--- config.mk ---
export PLATFORM = ihp-sg13g2
export DESIGN_NAME = alu_issue_stage
export DESIGN_NICKNAME = d
export VERILOG_FILES = /design/src/rtl/alu_issue_stage.sv
export SDC_FILE = /design/constraint.sdc
export NUM_CORES = 1
export LEC_CHECK = 0
export BUFFER_PORTS_ARGS = -buffer_cell sg13g2_buf_2
export CAP_MARGIN = 20
export CELL_PAD_IN_SITES_DETAIL_PLACEMENT = 1
export CELL_PAD_IN_SITES_GLOBAL_PLACEMENT = 2
export CORE_MARGIN = 20
export CORE_UTILIZATION = 41
export CTS_BUF_LIST = sg13g2_buf_8 sg13g2_buf_16
export CTS_CLUSTER_DIAMETER = 40
export DETAILED_ROUTE_END_ITERATION = 10
export PLACE_DENSITY = 0.89
export SETUP_SLACK_MARGIN = 0.4
export SYNTH_ARGS = -nofsm -noshare
export SYNTH_HDL_FRONTEND = slang
export SYNTH_SLANG_ARGS = --single-unit
--- constraint.sdc ---
create_clock -name clk -period 3.6 [get_ports clk]
set_clock_uncertainty 0.1 [all_clocks]
set_input_delay 0.18 -clock clk [delete_from_list [all_inputs] [get_ports clk]]
set_output_delay 0.18 -clock clk [all_outputs]
set_load 0.005 [all_outputs]
--- src/rtl/alu_issue_stage.sv ---
// ---------------------------------------------------------------------------
// alu_issue_stage
//
// Issue/retire wrapper around a combinational signed ALU. Commands (opcode and
// two signed 32-bit operands) are buffered in a small FIFO. They are issued to
// the ALU from a registered issue stage. The ALU answer is captured into a
// result register with its own handshake. Sticky flags and a count of retired
// legal operations are kept for the surrounding datapath.
//
// Handshakes: a transfer happens on a rising edge where valid && ready are
// both 1. A valid source holds its payload stable until that edge. Ready never
// depends combinationally on the valid of the same channel.
//
// Ports:
//   clk, rst_n                 clock, asynchronous active-low reset
//   in_valid/in_ready          command handshake
//   in_sel, in_a, in_b         opcode (0..11 legal) and signed operands
//   alu_a, alu_b, alu_sel      registered operands/opcode driven to the ALU
//   alu_out, alu_out_m         ALU 32-bit result and 64-bit multiply result
//   alu_cf/zf/of/nf            ALU flags
//   res_valid/res_ready        result handshake
//   res_data, res_flags        64-bit result and {cf,zf,of,nf}
//   res_illegal                result came from opcode 12..15
//   sticky_flags, sticky_clr   OR of retired flags, synchronous clear
//   op_count                   legal results retired (wraps)
// ---------------------------------------------------------------------------
module alu_issue_stage #(
  parameter int FIFO_DEPTH = 2,
  parameter int CNT_W      = 16
) (
  input  logic             clk,
  input  logic             rst_n,
  input  logic             in_valid,
  output logic             in_ready,
  input  logic [3:0]       in_sel,
  input  logic [31:0]      in_a,
  input  logic [31:0]      in_b,
  output logic [31:0]      alu_a,
  output logic [31:0]      alu_b,
  output logic [3:0]       alu_sel,
  input  logic [31:0]      alu_out,
  input  logic [63:0]      alu_out_m,
  input  logic             alu_cf,
  input  logic             alu_zf,
  input  logic             alu_of,
  input  logic             alu_nf,
  output logic             res_valid,
  input  logic             res_ready,
  output logic [63:0]      res_data,
  output logic [3:0]       res_flags,
  output logic             res_illegal,
  output logic [3:0]       sticky_flags,
  input  logic             sticky_clr,
  output logic [CNT_W-1:0] op_count
);

  localparam int PTR_W = $clog2(FIFO_DEPTH);
  localparam logic [3:0] SEL_MUL = 4'b0110;
  localparam logic [3:0] SEL_FIRST_ILLEGAL = 4'd12;

  // ---------------- command FIFO ----------------
  logic [31:0]      fifo_a_q   [FIFO_DEPTH];
  logic [31:0]      fifo_b_q   [FIFO_DEPTH];
  logic [3:0]       fifo_sel_q [FIFO_DEPTH];
  logic [PTR_W-1:0] wr_ptr_q, wr_ptr_d;
  logic [PTR_W-1:0] rd_ptr_q, rd_ptr_d;
  logic [PTR_W:0]   count_q, count_d;
  logic             fifo_full, fifo_empty;

  // ---------------- issue stage ----------------
  logic        iss_v_q, iss_v_d;
  logic [31:0] alu_a_q, alu_a_d;
  logic [31:0] alu_b_q, alu_b_d;
  logic [3:0]  alu_sel_q, alu_sel_d;

  // ---------------- result stage ----------------
  logic        res_valid_q, res_valid_d;
  logic [63:0] res_data_q, res_data_d;
  logic [3:0]  res_flags_q, res_flags_d;
  logic        res_illegal_q, res_illegal_d;

  logic [3:0]       sticky_q, sticky_d;
  logic [CNT_W-1:0] op_count_q, op_count_d;

  logic push, pop, adv_r, retire;
  logic cap_illegal;

  assign fifo_full  = (count_q == (PTR_W+1)'(FIFO_DEPTH));
  assign fifo_empty = (count_q == '0);

  // Ready comes only from registered occupancy; gating with rst_n keeps the
  // input closed for the whole time reset is asserted.
  assign in_ready = rst_n && !fifo_full;
  assign push     = in_valid && in_ready;

  assign retire = res_valid_q && res_ready;
  assign adv_r  = iss_v_q && (!res_valid_q || res_ready);
  // The issue register refills whenever it is empty or its content moves on.
  assign pop    = !fifo_empty && (!iss_v_q || adv_r);

  assign cap_illegal = (alu_sel_q >= SEL_FIRST_ILLEGAL);

  always_comb begin
    wr_ptr_d = wr_ptr_q;
    rd_ptr_d = rd_ptr_q;
    if (push) wr_ptr_d = wr_ptr_q + PTR_W'(1);
    if (pop)  rd_ptr_d = rd_ptr_q + PTR_W'(1);
    count_d = count_q + (PTR_W+1)'(push) - (PTR_W+1)'(pop);

    iss_v_d   = iss_v_q;
    alu_a_d   = alu_a_q;
    alu_b_d   = alu_b_q;
    alu_sel_d = alu_sel_q;
    if (pop) begin
      iss_v_d   = 1'b1;
      alu_a_d   = fifo_a_q[rd_ptr_q];
      alu_b_d   = fifo_b_q[rd_ptr_q];
      alu_sel_d = fifo_sel_q[rd_ptr_q];
    end else if (adv_r) begin
      // Operands stay on alu_* after the stage empties.
      iss_v_d = 1'b0;
    end

    res_valid_d   = res_valid_q;
    res_data_d    = res_data_q;
    res_flags_d   = res_flags_q;
    res_illegal_d = res_illegal_q;
    if (adv_r) begin
      res_valid_d = 1'b1;
      if (cap_illegal) begin
        res_data_d    = 64'd0;
        res_flags_d   = 4'd0;
        res_illegal_d = 1'b1;
      end else begin
        res_data_d    = (alu_sel_q == SEL_MUL) ? alu_out_m
                                               : {{32{alu_out[31]}}, alu_out};
        res_flags_d   = {alu_cf, alu_zf, alu_of, alu_nf};
        res_illegal_d = 1'b0;
      end
    end else if (retire) begin
      res_valid_d = 1'b0;
    end

    // Clear first, then fold in the flags of a result retiring on this edge.
    sticky_d = (sticky_clr ? 4'd0 : sticky_q) | (retire ? res_flags_q : 4'd0);

    op_count_d = op_count_q;
    if (retire && !res_illegal_q) op_count_d = op_count_q + CNT_W'(1);
  end

  // FIFO storage needs no reset: nothing is pushed while rst_n is low and the
  // pointers/count decide what is valid.
  always_ff @(posedge clk) begin
    if (push) begin
      fifo_a_q[wr_ptr_q]   <= in_a;
      fifo_b_q[wr_ptr_q]   <= in_b;
      fifo_sel_q[wr_ptr_q] <= in_sel;
    end
  end

  always_ff @(posedge clk or negedge rst_n) begin
    if (!rst_n) begin
      wr_ptr_q      <= '0;
      rd_ptr_q      <= '0;
      count_q       <= '0;
      iss_v_q       <= 1'b0;
      alu_a_q       <= 32'd0;
      alu_b_q       <= 32'd0;
      alu_sel_q     <= 4'd0;
      res_valid_q   <= 1'b0;
      res_data_q    <= 64'd0;
      res_flags_q   <= 4'd0;
      res_illegal_q <= 1'b0;
      sticky_q      <= 4'd0;
      op_count_q    <= '0;
    end else begin
      wr_ptr_q      <= wr_ptr_d;
      rd_ptr_q      <= rd_ptr_d;
      count_q       <= count_d;
      iss_v_q       <= iss_v_d;
      alu_a_q       <= alu_a_d;
      alu_b_q       <= alu_b_d;
      alu_sel_q     <= alu_sel_d;
      res_valid_q   <= res_valid_d;
      res_data_q    <= res_data_d;
      res_flags_q   <= res_flags_d;
      res_illegal_q <= res_illegal_d;
      sticky_q      <= sticky_d;
      op_count_q    <= op_count_d;
    end
  end

  assign alu_a        = alu_a_q;
  assign alu_b        = alu_b_q;
  assign alu_sel      = alu_sel_q;
  assign res_valid    = res_valid_q;
  assign res_data     = res_data_q;
  assign res_flags    = res_flags_q;
  assign res_illegal  = res_illegal_q;
  assign sticky_flags = sticky_q;
  assign op_count     = op_count_q;

endmodule

==> results of run 1 <==
-- cell type report --
type / count / area [sq um]
tie: 136 / 987
fill: 3349 / 22400
inverter: 12 / 65.3
sequential: 299 / 14600
clock inverter: 26 / 178
multi-input combinational: 686 / 8030
clock buffer: 115 / 4930
timing repair buffer: 630 / 6720
-- registers in the layout, indices dropped and copies added, names as in the netlist --
signal        count
fifo_b_q         64
iss_v_q           1
sticky_flags      4
fifo_sel_q        8
res_flags         4
wr_ptr_q          1
res_data         64
res_illegal       1
alu_sel           4
res_valid         1
alu_a            32
fifo_a_q         64
rd_ptr_q          1
op_count         16
alu_b            32
count_q           2
-- power by group through the flow --
stage / clock, mW / combinational [mW] / sequential, mW
global route: 6.14 / 3.60 / 7.36
floorplan: 0 / 2.10 / 7.06
CTS: 5.93 / 3.20 / 7.23
global placement: 0 / 2.91 / 7.18
finish: 5.96 / 3.29 / 7.25
detailed placement: 0 / 3.00 / 7.23
-- synth_stat cells, drive strengths merged (5+ instances only) --
library cell  count  area [sq um]
a21o             32           406
a21oi           105           963
and2             34           308
buf              79          1590
dfrbpq          299         14600
inv              12          65.3
mux2            168          3050
nand2           115          1060
nand3            10          90.7
nor2              5          39.9
nor2b            72           657
o21ai           113          1030
xnor2            14           203
-- per-layer routing --
| layer | vias up | wire, um |
|---|---|---|
| Metal1 | 5411 | - |
| Metal2 | 5276 | 35900 |
| Metal3 | 213 | 27700 |
| Metal4 | 2 | 1640 |
| Metal5 | - | 5 |
-- worst paths after layout --
check | from | end | cells after the start
worst max-delay path | alu_sel[2]$_DFFE_PN0P_ | res_data[10]$_DFFE_PN0P_ | 8
worst min-delay path | alu_out[18] | res_data[18]$_DFFE_PN0P_ | 3
worst max register to register | alu_sel[2]$_DFFE_PN0P_ | res_data[10]$_DFFE_PN0P_ | 8
worst min register to register | alu_b[23]$_DFFE_PN0P_ | alu_b[23]$_DFFE_PN0P_ | 2
max in group asynchronous | rst_n | alu_b[7]$_DFFE_PN0P_ | 8
min in group asynchronous | rst_n | op_count[14]$_DFFE_PN0P_ | 2
-- stage by stage --
stage / hold WS (ns) / power [mW] / instance area, sq um
6_report: 0.0390 / 16.5 / 35600
5_1_grt: 0.000593 / 17.1 / 35600
4_1_cts: 0.000198 / 16.4 / 35500
3_5_place_dp: 0.176 / 10.2 / 27700
3_3_place_gp: 0.171 / 10.1 / 27700
2_1_floorplan: 0.161 / 9.16 / 25300
-- cell families (layout without fill, tap and decap cells) --
family          after synthesis  count (layout)  synth area share
simple gates                250             250            0.0956
flops                       299             299             0.602
xor+xnor                     18              18            0.0107
other cells                   1             136          0.000298
mux                         168             168             0.125
buf+inv                      91             783            0.0681
compound gates              250             250            0.0984
-- critical path, delay by kind of cell, from the launching register on --
family,cells,cell delay (ns)
AO/OA/AOI/OAI,1,0.14
buffers and inverters,4,1.16
flip-flops,1,0.23
multiplexers,1,0.23
AND/OR/NAND/NOR,2,0.41
-- repair_timing --
item                                   4_1_cts  5_1_grt
endpoints found under the hold margin      212        1
setup buffers                                0        0
hold buffers                               168        2
==> out/metrics.yaml, run 1 <==
power:
  cellLeakagePower_nw: 1570
  p_int_mw: 12.7
  switching_share: 0.231
  p_seq_frac: 0.439
  pwr-share-comb: 0.199
  powerDensity_mw_per_mm2: 464
  p_sw_mw: 3.81
  clkPwrFrac: 0.361
  peakVddDrop_uv: 5950
setup_path:
  cp_slowest_cell: "dlygate4sd3_1"
  crit_path_end_kind: "flip-flop"
  cpMostUsedCell: "buf_1"
  reg2reg_slack_ns: 1.19
  worst_ep_arrival_time_ns: 2.58
  worstPathCellList: "nor2b_1, and2_1, buf_1, buf_1, buf_1, mux2_1, dlygate4sd3_1, a21o_1"
  cp_max_fo: 8
  required_ns: 3.78
  slowest_delay_ns: 0.40
  path_class: "reg2reg"
  start_kind: "flip-flop"
clock_tree:
  cts_tree: "done"
  path_clk_slew_ns: 0.02
  cts_buffers: 82
  h-tree-depth: 4
  clk_latency_ns: 0.40
  cts_resized: 0
  ctsRootBufferMaster: "buf_8"
  clock_sink_count: 299
  cts_max_path_buffers: 3
timing:
  setup-tns-final_ns: 0
  worst_pin_slew_ns: 0.512
  drv_slew: 0
  rsz0062_at_grt: "false"
  period_minus_slack_ns: 2.41
  max_freq_mhz: 416
  setup_viol: 0
  maxSlewHeadroom: 0.796
  fin_ws_ns: 1.19
  period_share: 0.668
  hold_violations: 0
  drv_fanout: 1
routing:
  first_pass_iters: 4
  wire_per_inst_um: 34.2
  drtAntennaViolNets: 0
  drc_errors: 0
  viasPerCell: 5.73
  first_iter_violations: 516
  drt-total-wl_mm: 65.2
  routed-via-count: 10900
cells_and_area:
  layout-drive-gt1-share: 0.281
  area_delta_synth_final_pct: 46.1
  final_core_util: 0.614
  final_cell_mix: "335 x buf_2, 299 x dfrbpq_1, 170 x dlygate4sd3_1, 168 x mux2_1, 136 x tiehi"
  nNetsFinal: 2020
  instances_no_fill: 1904
  diodes: 0
  final_common_cell: "buf_2"
placed_design:
  gp_congestion: 0.600
  dp_slack_ns: 1.62
  portBuffers: 331
  dp.cells: 1593
  dp_hpwl_mm: 41.8
floorplan:
  die_area_sq_mm: 0.0805
  core_area_sq_mm: 0.0580
  ios: 332
  taps: 0
  chipWidth_um: 284
  die-height_um: 284
  initial_core_util: 0.420
  std_cell_rows: 63
synthesis:
  netlist_area_sq_mm: 0.0243
  synth_ff_type: "dfrbpq_1"
  synth_warnings: 1
  synth_cell_types: 30
  synth.avg_cell_area_sq_um: 22.6
  yosysSeqAreaShare: 0.602
  ys_seq_elements: 299
  postSynthCellCount: 1077
global_route:
  grtUsagemetal3: 0.154
  antenna_found_initial: 0
  metal2_usage: 0.271
  grt.total_usage: 0.104
  grt_pass1_wl_mm: 95.4
  global_route.usage.metal4: 0.00251
  grt_pass1_vias: 11700
  grt_max_degree: 17
  grt_overflow: 0
  busiest_layer: "Metal2"
hold_path:
  hold_path.class: "in2reg"
run_status:
  violations: "fanout limit"
  status: "finished with violations"
run:
  maxCapViolCount: 0
(Power assumes the default switching activity.)
==> run 2: changes to the inputs <==
CORE_UTILIZATION = 38   (was 41)
PLACE_DENSITY = 0.83   (was 0.89)
clock period = 2.3 ns   (was 3.6 ns; I/O delays follow)
==> run 2 against run 1 <==
The flow still finishes with violations (fanout limit). Global-route usage shrank 0.96 points. Core utilization shrank 4.9 points. Non-clock buffer count grew 15. Sequential power grew 56%. Largest cell class unchanged. Worst hold slack gained 0.050 ns. Die area grew 6.8%. Combinational power grew 55%. Fmax grew 34%. First-iteration DRC count grew 18%. Count of clock-buffer cells in the layout shrank 6. Via count shrank 1.3%. Power grew 54%.
==> out/metrics.yaml, run 2 (synthesis results as in run 1) <==
hold_path:
  whs_endpoint: "res_data[50]$_DFFE_PN0P_"
  hold_path.class: "in2reg"
  hp-start: "alu_out[31]"
  hold_path_depth: 6  # +3
timing:
  setup_viol: 0  # unchanged
  drv_fanout: 1  # unchanged
  maxSlewHeadroom: 0.846  # +0.0499
  drv_slew: 0  # unchanged
  worst_pin_slew_ns: 0.386  # -0.125 ns
  period_share: 0.778  # +0.110
  period_minus_slack_ns: 1.79  # -0.617 ns
  fin_hold_ws_ns: 0.0891  # +0.0501 ns
  hold_violations: 0  # unchanged
  rsz0062_at_grt: "false"
  setup-tns-final_ns: 0  # unchanged
  max_freq_mhz: 559  # +34%
global_route:
  grt_max_degree: 17  # unchanged
  grt_pass1_wl_mm: 91.8  # -3.8%
  grt_pass1_vias: 11400  # -2.1%
  grt_overflow: 0  # unchanged
  antenna_found_initial: 0  # unchanged
  grt.total_usage: 0.0942  # -0.00965
run:
  maxCapViolCount: 0  # unchanged
setup_path:
  worst_ep_arrival_time_ns: 1.97  # -0.61 ns
  path_class: "reg2reg"
  start_kind: "flip-flop"
  required_ns: 2.48  # -1.30 ns
  cp_max_fo: 8  # unchanged
  reg2reg_slack_ns: 0.51  # -0.68 ns
  reg2reg_from: "alu_sel[2]$_DFFE_PN0P_"
  reg2reg_depth: 7  # -1
  r2r_end: "res_data[15]$_DFFE_PN0P_"
  crit_path_end_kind: "flip-flop"
placed_design:
  dp_hpwl_mm: 43.3  # +3.6%
  dpl_cell_area_sq_mm: 0.0278  # +0.43%
  gp_congestion: 0.536  # -11%
  portBuffers: 331  # unchanged
cells_and_area:
  area_delta_synth_final_pct: 46.2  # about the same
  nNetsFinal: 2037  # +0.84%
  fillers: 3758  # +12%
  diodes: 0  # unchanged
  final_cell_mix: "343 x buf_2, 299 x dfrbpq_1, 175 x dlygate4sd3_1, 168 x mux2_1, 136 x tiehi"
  fin_area_sq_mm: 0.0356  # about the same
  layout-drive-gt1-share: 0.283  # +0.00160
  final_common_cell: "buf_2"
power:
  peakVddDrop_uv: 8310  # +40%
  cellLeakagePower_nw: 1890  # +20%
  power_mw: 25.4  # +54%
  powerDensity_mw_per_mm2: 714  # +54%
routing:
  metal2_length_mm: 34.7  # -3.3%
  drtAntennaViolNets: 0  # unchanged
  viasPerCell: 5.61  # -2.0%
  routed-via-count: 10800  # -1.3%
  first_iter_violations: 607  # +18%
  wire_per_inst_um: 33.1  # -3.3%
  drc_errors: 0  # unchanged
  wl_metal3_mm: 27.4  # -1.1%
  first_pass_iters: 4  # unchanged
  dr_wl_metal4_mm: 1.46  # -11%
  drt-total-wl_mm: 63.5  # -2.6%
floorplan:
  die-height_um: 293  # +3.3%
  taps: 0  # unchanged
  core_area_sq_mm: 0.0630  # +8.7%
  ios: 332  # unchanged
  std_cell_rows: 66  # +4.8%
  initial_core_util: 0.386  # -0.0336
  die_area_sq_mm: 0.0859  # +6.8%
  chipWidth_um: 293  # +3.3%
clock_tree:
  path_clk_slew_ns: 0.02  # about the same
  ctsRootBufferMaster: "buf_8"
  clock_sink_count: 299  # unchanged
  cts_buffers: 84  # +2.4%
  cts_tree: "done"
  cts_setup_buffers: 0  # unchanged
  clk_latency_ns: 0.40  # about the same
  cts_max_path_buffers: 3  # unchanged
  h-tree-depth: 4  # unchanged
run_status:
  violations: "fanout limit"
  status: "finished with violations"
==> run 2: cell count changes in the layout (fill, tap and decap cells not counted) <==
cell and delta:
and2_1 -1, nor2b_2 +2, inv_1 +5, buf_16 -3
buf_2 +8, and2_2 +1, nor2b_1 -2, dlygate4sd3_1 +5
buf_8 -1
==> run 2: worst max-delay path by stage <==
stage	startpoint	endpoint
floorplan	op_count[5]$_DFFE_PN0P_	op_count[14]$_DFFE_PN0P_
global placement	alu_sel[1]$_DFFE_PN0P_	res_data[29]$_DFFE_PN0P_
detailed placement	alu_sel[1]$_DFFE_PN0P_	res_data[29]$_DFFE_PN0P_
CTS	alu_sel[1]$_DFFE_PN0P_	res_data[15]$_DFFE_PN0P_
global route	alu_sel[2]$_DFFE_PN0P_	res_data[15]$_DFFE_PN0P_
finish	alu_sel[2]$_DFFE_PN0P_	res_data[15]$_DFFE_PN0P_
==> run 2: critical path, cell delays in order (launching register included) <==
cell and delay, ns:
dfrbpq_1 0.24, nor2b_2 0.16, and2_2 0.18, buf_2 0.17, buf_1 0.13, mux2_1 0.17
dlygate4sd3_1 0.39, a21o_1 0.13
==> run 2: layout make-up <==
cell class                 count  area [sq um]  share of cell area
timing repair buffer         645          6920               0.195
multi-input combinational    686          8040               0.226
clock buffer                 109          4730               0.133
tie                          136           987              0.0277
clock inverter                31           205             0.00576
sequential                   299         14600               0.412
inverter                      12          65.3             0.00184
==> run 2: through the flow <==
step | std cells | setup WS, ns | utilization
after floorplan | 1212 | 1.14 | -
after global routing | 1918 | 0.445 | 0.565
final | 1918 | 0.511 | 0.565
after CTS | 1918 | 0.418 | 0.565
after global placement | 1603 | 0.693 | 0.441
after detailed placement | 1603 | 0.624 | 0.441
==> run 2: layer usage <==
layer,vias up,part of all wire,global-route usage
Metal1,5436,-,-
Metal2,5145,0.55,0.239
Metal3,181,0.43,0.144
Metal4,0,0.023,0.00382
Metal5,-,0,0
==> run 2: power breakdown <==
part / switching, mW / internal, mW
Clock: 2.36 / 6.60
Combinational: 2.46 / 2.65
Sequential: 0.975 / 10.4
==> run 2: repair_timing <==
item                                   CTS  global route
endpoints found under the hold margin  228             0
hold buffers                           175             0
setup endpoints to repair                0             8
gates resized for setup                  0             4
==> run 3: changes to the inputs <==
clock period = 1.9 ns   (was 2.3 ns; I/O delays follow)
==> run 3 against run 2 <==
The run still ends with fanout limit unresolved. Critical endpoint is now res_data[42]$_DFFE_PN0P_. Largest cell class unchanged. Worst hold slack better by 0.065 ns. Flip-flop and latch count is the same. Routed wire length up 2.1%. Core utilization rose by 0.27 points. Sequential share of layout area down 0.19 points.
==> out/metrics.yaml, run 3 (synthesis results as in run 1) <==
run_status:
  status: "finished with violations"
  violations: "fanout limit"
floorplan:
  std_cell_rows: 66  # unchanged
  chipWidth_um: 293  # unchanged
  die-height_um: 293  # unchanged
  core_area_sq_mm: 0.0630  # unchanged
  ios: 332  # unchanged
  die_area_sq_mm: 0.0859  # unchanged
  initial_core_util: 0.386  # unchanged
  taps: 0  # unchanged
timing:
  drv_fanout: 1  # unchanged
  rsz0062_at_grt: "false"
  setup_viol: 0  # unchanged
  hold_violations: 0  # unchanged
  max_freq_mhz: 713  # +28%
  drv_slew: 0  # unchanged
  period_minus_slack_ns: 1.40  # -0.386 ns
  maxSlewHeadroom: 0.897  # +0.0516
  period_share: 0.738  # -0.0394
  setup-tns-final_ns: 0  # unchanged
  worst_pin_slew_ns: 0.257  # -0.129 ns
setup_path:
  required_ns: 2.07  # -0.41 ns
  path_class: "reg2reg"
  worst_ep_arrival_time_ns: 1.57  # -0.40 ns
  reg2reg_slack_ns: 0.50  # about the same
  cp_max_fo: 8  # unchanged
  crit_path_start: "alu_sel[2]$_DFFE_PN0P_"
  reg2reg_from: "alu_sel[2]$_DFFE_PN0P_"
  start_kind: "flip-flop"
  crit_path_end_kind: "flip-flop"
placed_design:
  dp.cells: 1610  # +0.44%
  portBuffers: 331  # unchanged
  dp_hpwl_mm: 43.4  # +0.29%
  gp_congestion: 0.537  # +0.24%
  dpl_cell_area_sq_mm: 0.0279  # +0.48%
clock_tree:
  cts_max_path_buffers: 3  # unchanged
  cts_tree: "done"
  clock_sink_count: 299  # unchanged
  path_clk_slew_ns: 0.02  # about the same
  clk_latency_ns: 0.41  # about the same
  h-tree-depth: 4  # unchanged
  ctsRootBufferMaster: "buf_8"
  cts_buffers: 82  # -2.4%
global_route:
  antenna_found_initial: 0  # unchanged
  grt_overflow: 0  # unchanged
  grt_max_degree: 17  # unchanged
  grt_pass1_vias: 11700  # +2.9%
  grt.total_usage: 0.0969  # +0.00263
  grt_pass1_wl_mm: 94.3  # +2.8%
routing:
  first_iter_violations: 516  # -15%
  wire_per_inst_um: 33.6  # +1.6%
  routed-via-count: 10800  # +0.084%
  viasPerCell: 5.59  # -0.38%
  drc_errors: 0  # unchanged
  drtAntennaViolNets: 0  # unchanged
  drt-total-wl_mm: 64.8  # +2.1%
  first_pass_iters: 4  # unchanged
cells_and_area:
  final_common_cell: "buf_2"
  layout-drive-gt1-share: 0.296  # +0.0137
  nNetsFinal: 2048  # +0.54%
  multi_input_area_sq_mm: 0.00804  # about the same
  fillers: 3764  # +0.16%
  final_cell_mix: "363 x buf_2, 298 x dfrbpq_1, 173 x dlygate4sd3_1, 168 x mux2_1, 136 x tiehi"
  area.sequential_sq_mm: 0.0146  # about the same
  fin_area_sq_mm: 0.0358  # +0.48%
  instances_no_fill: 1927  # +0.47%
  diodes: 0  # unchanged
  area_delta_synth_final_pct: 46.9
power:
  peakVddDrop_uv: 10100  # +21%
  cellLeakagePower_nw: 1880  # -0.40%
  powerDensity_mw_per_mm2: 861  # +21%
hold_path:
  hold_path.class: "in2reg"
  hp-start: "in_a[0]"
run:
  maxCapViolCount: 0  # unchanged
## run 3: worst paths after layout
check | endpoint | cells after the start
worst min-delay path | fifo_a_q[0][0]$_DFFE_PP_ | 3
worst max register to register | res_data[42]$_DFFE_PN0P_ | 6
worst max-delay path | res_data[42]$_DFFE_PN0P_ | 6
min in group asynchronous | wr_ptr_q$_DFFE_PN0P_ | 2
worst min register to register | op_count[15]$_DFFE_PN0P_ | 1
max in group asynchronous | alu_a[13]$_DFFE_PN0P_ | 6
## run 3: what timing repair did
item	in CTS	in global routing
resized for setup	4	11
pin swaps	1	2
setup buffers	3	5
hold buffers	173	0
endpoints found under the hold margin	221	0
endpoints found under the setup margin	76	91
## run 3: power by group
group | total (mW) | internal [mW] | switching [mW]
sequential | 13.7 | 12.5 | 1.17
combinational | 6.32 | 3.28 | 3.04
clock | 10.8 | 7.92 | 2.85
## run 3: worst max-delay path, stage by stage, from the launching register on
cell      delay [ns]
dfrbpq_1        0.23
nor2b_1         0.16
and2_2          0.20
buf_2           0.16
buf_1           0.18
a21oi_1         0.11
o21ai_1         0.12
## run 3: metrics by stage
stage                util  setup WS (ns)  power, mW  hold slack [ns]
CTS                 0.567          0.408       30.7           0.0967
finish              0.568          0.497       30.8            0.154
global placement    0.443          0.261       19.3            0.171
floorplan               -          0.743       17.4           0.0759
detailed placement  0.443          0.220       19.6            0.173
global route        0.568          0.417       32.0           0.0932
## run 3: area by class of cell
class,instances,area share
Sequential cell,299,0.410
Inverter,12,0.00183
Tie cell,136,0.0276
Multi-Input combinational cell,686,0.225
Timing Repair Buffer,658,0.199
Clock inverter,29,0.00594
Clock buffer,107,0.131
## run 3: per-layer routing
metal | track usage | wire, um | up-vias
Metal1 | - | - | 5465
Metal2 | 0.249 | 35500 | 5111
Metal3 | 0.146 | 27600 | 195
Metal4 | 0.00402 | 1710 | 0
Metal5 | 0 | 0 | -
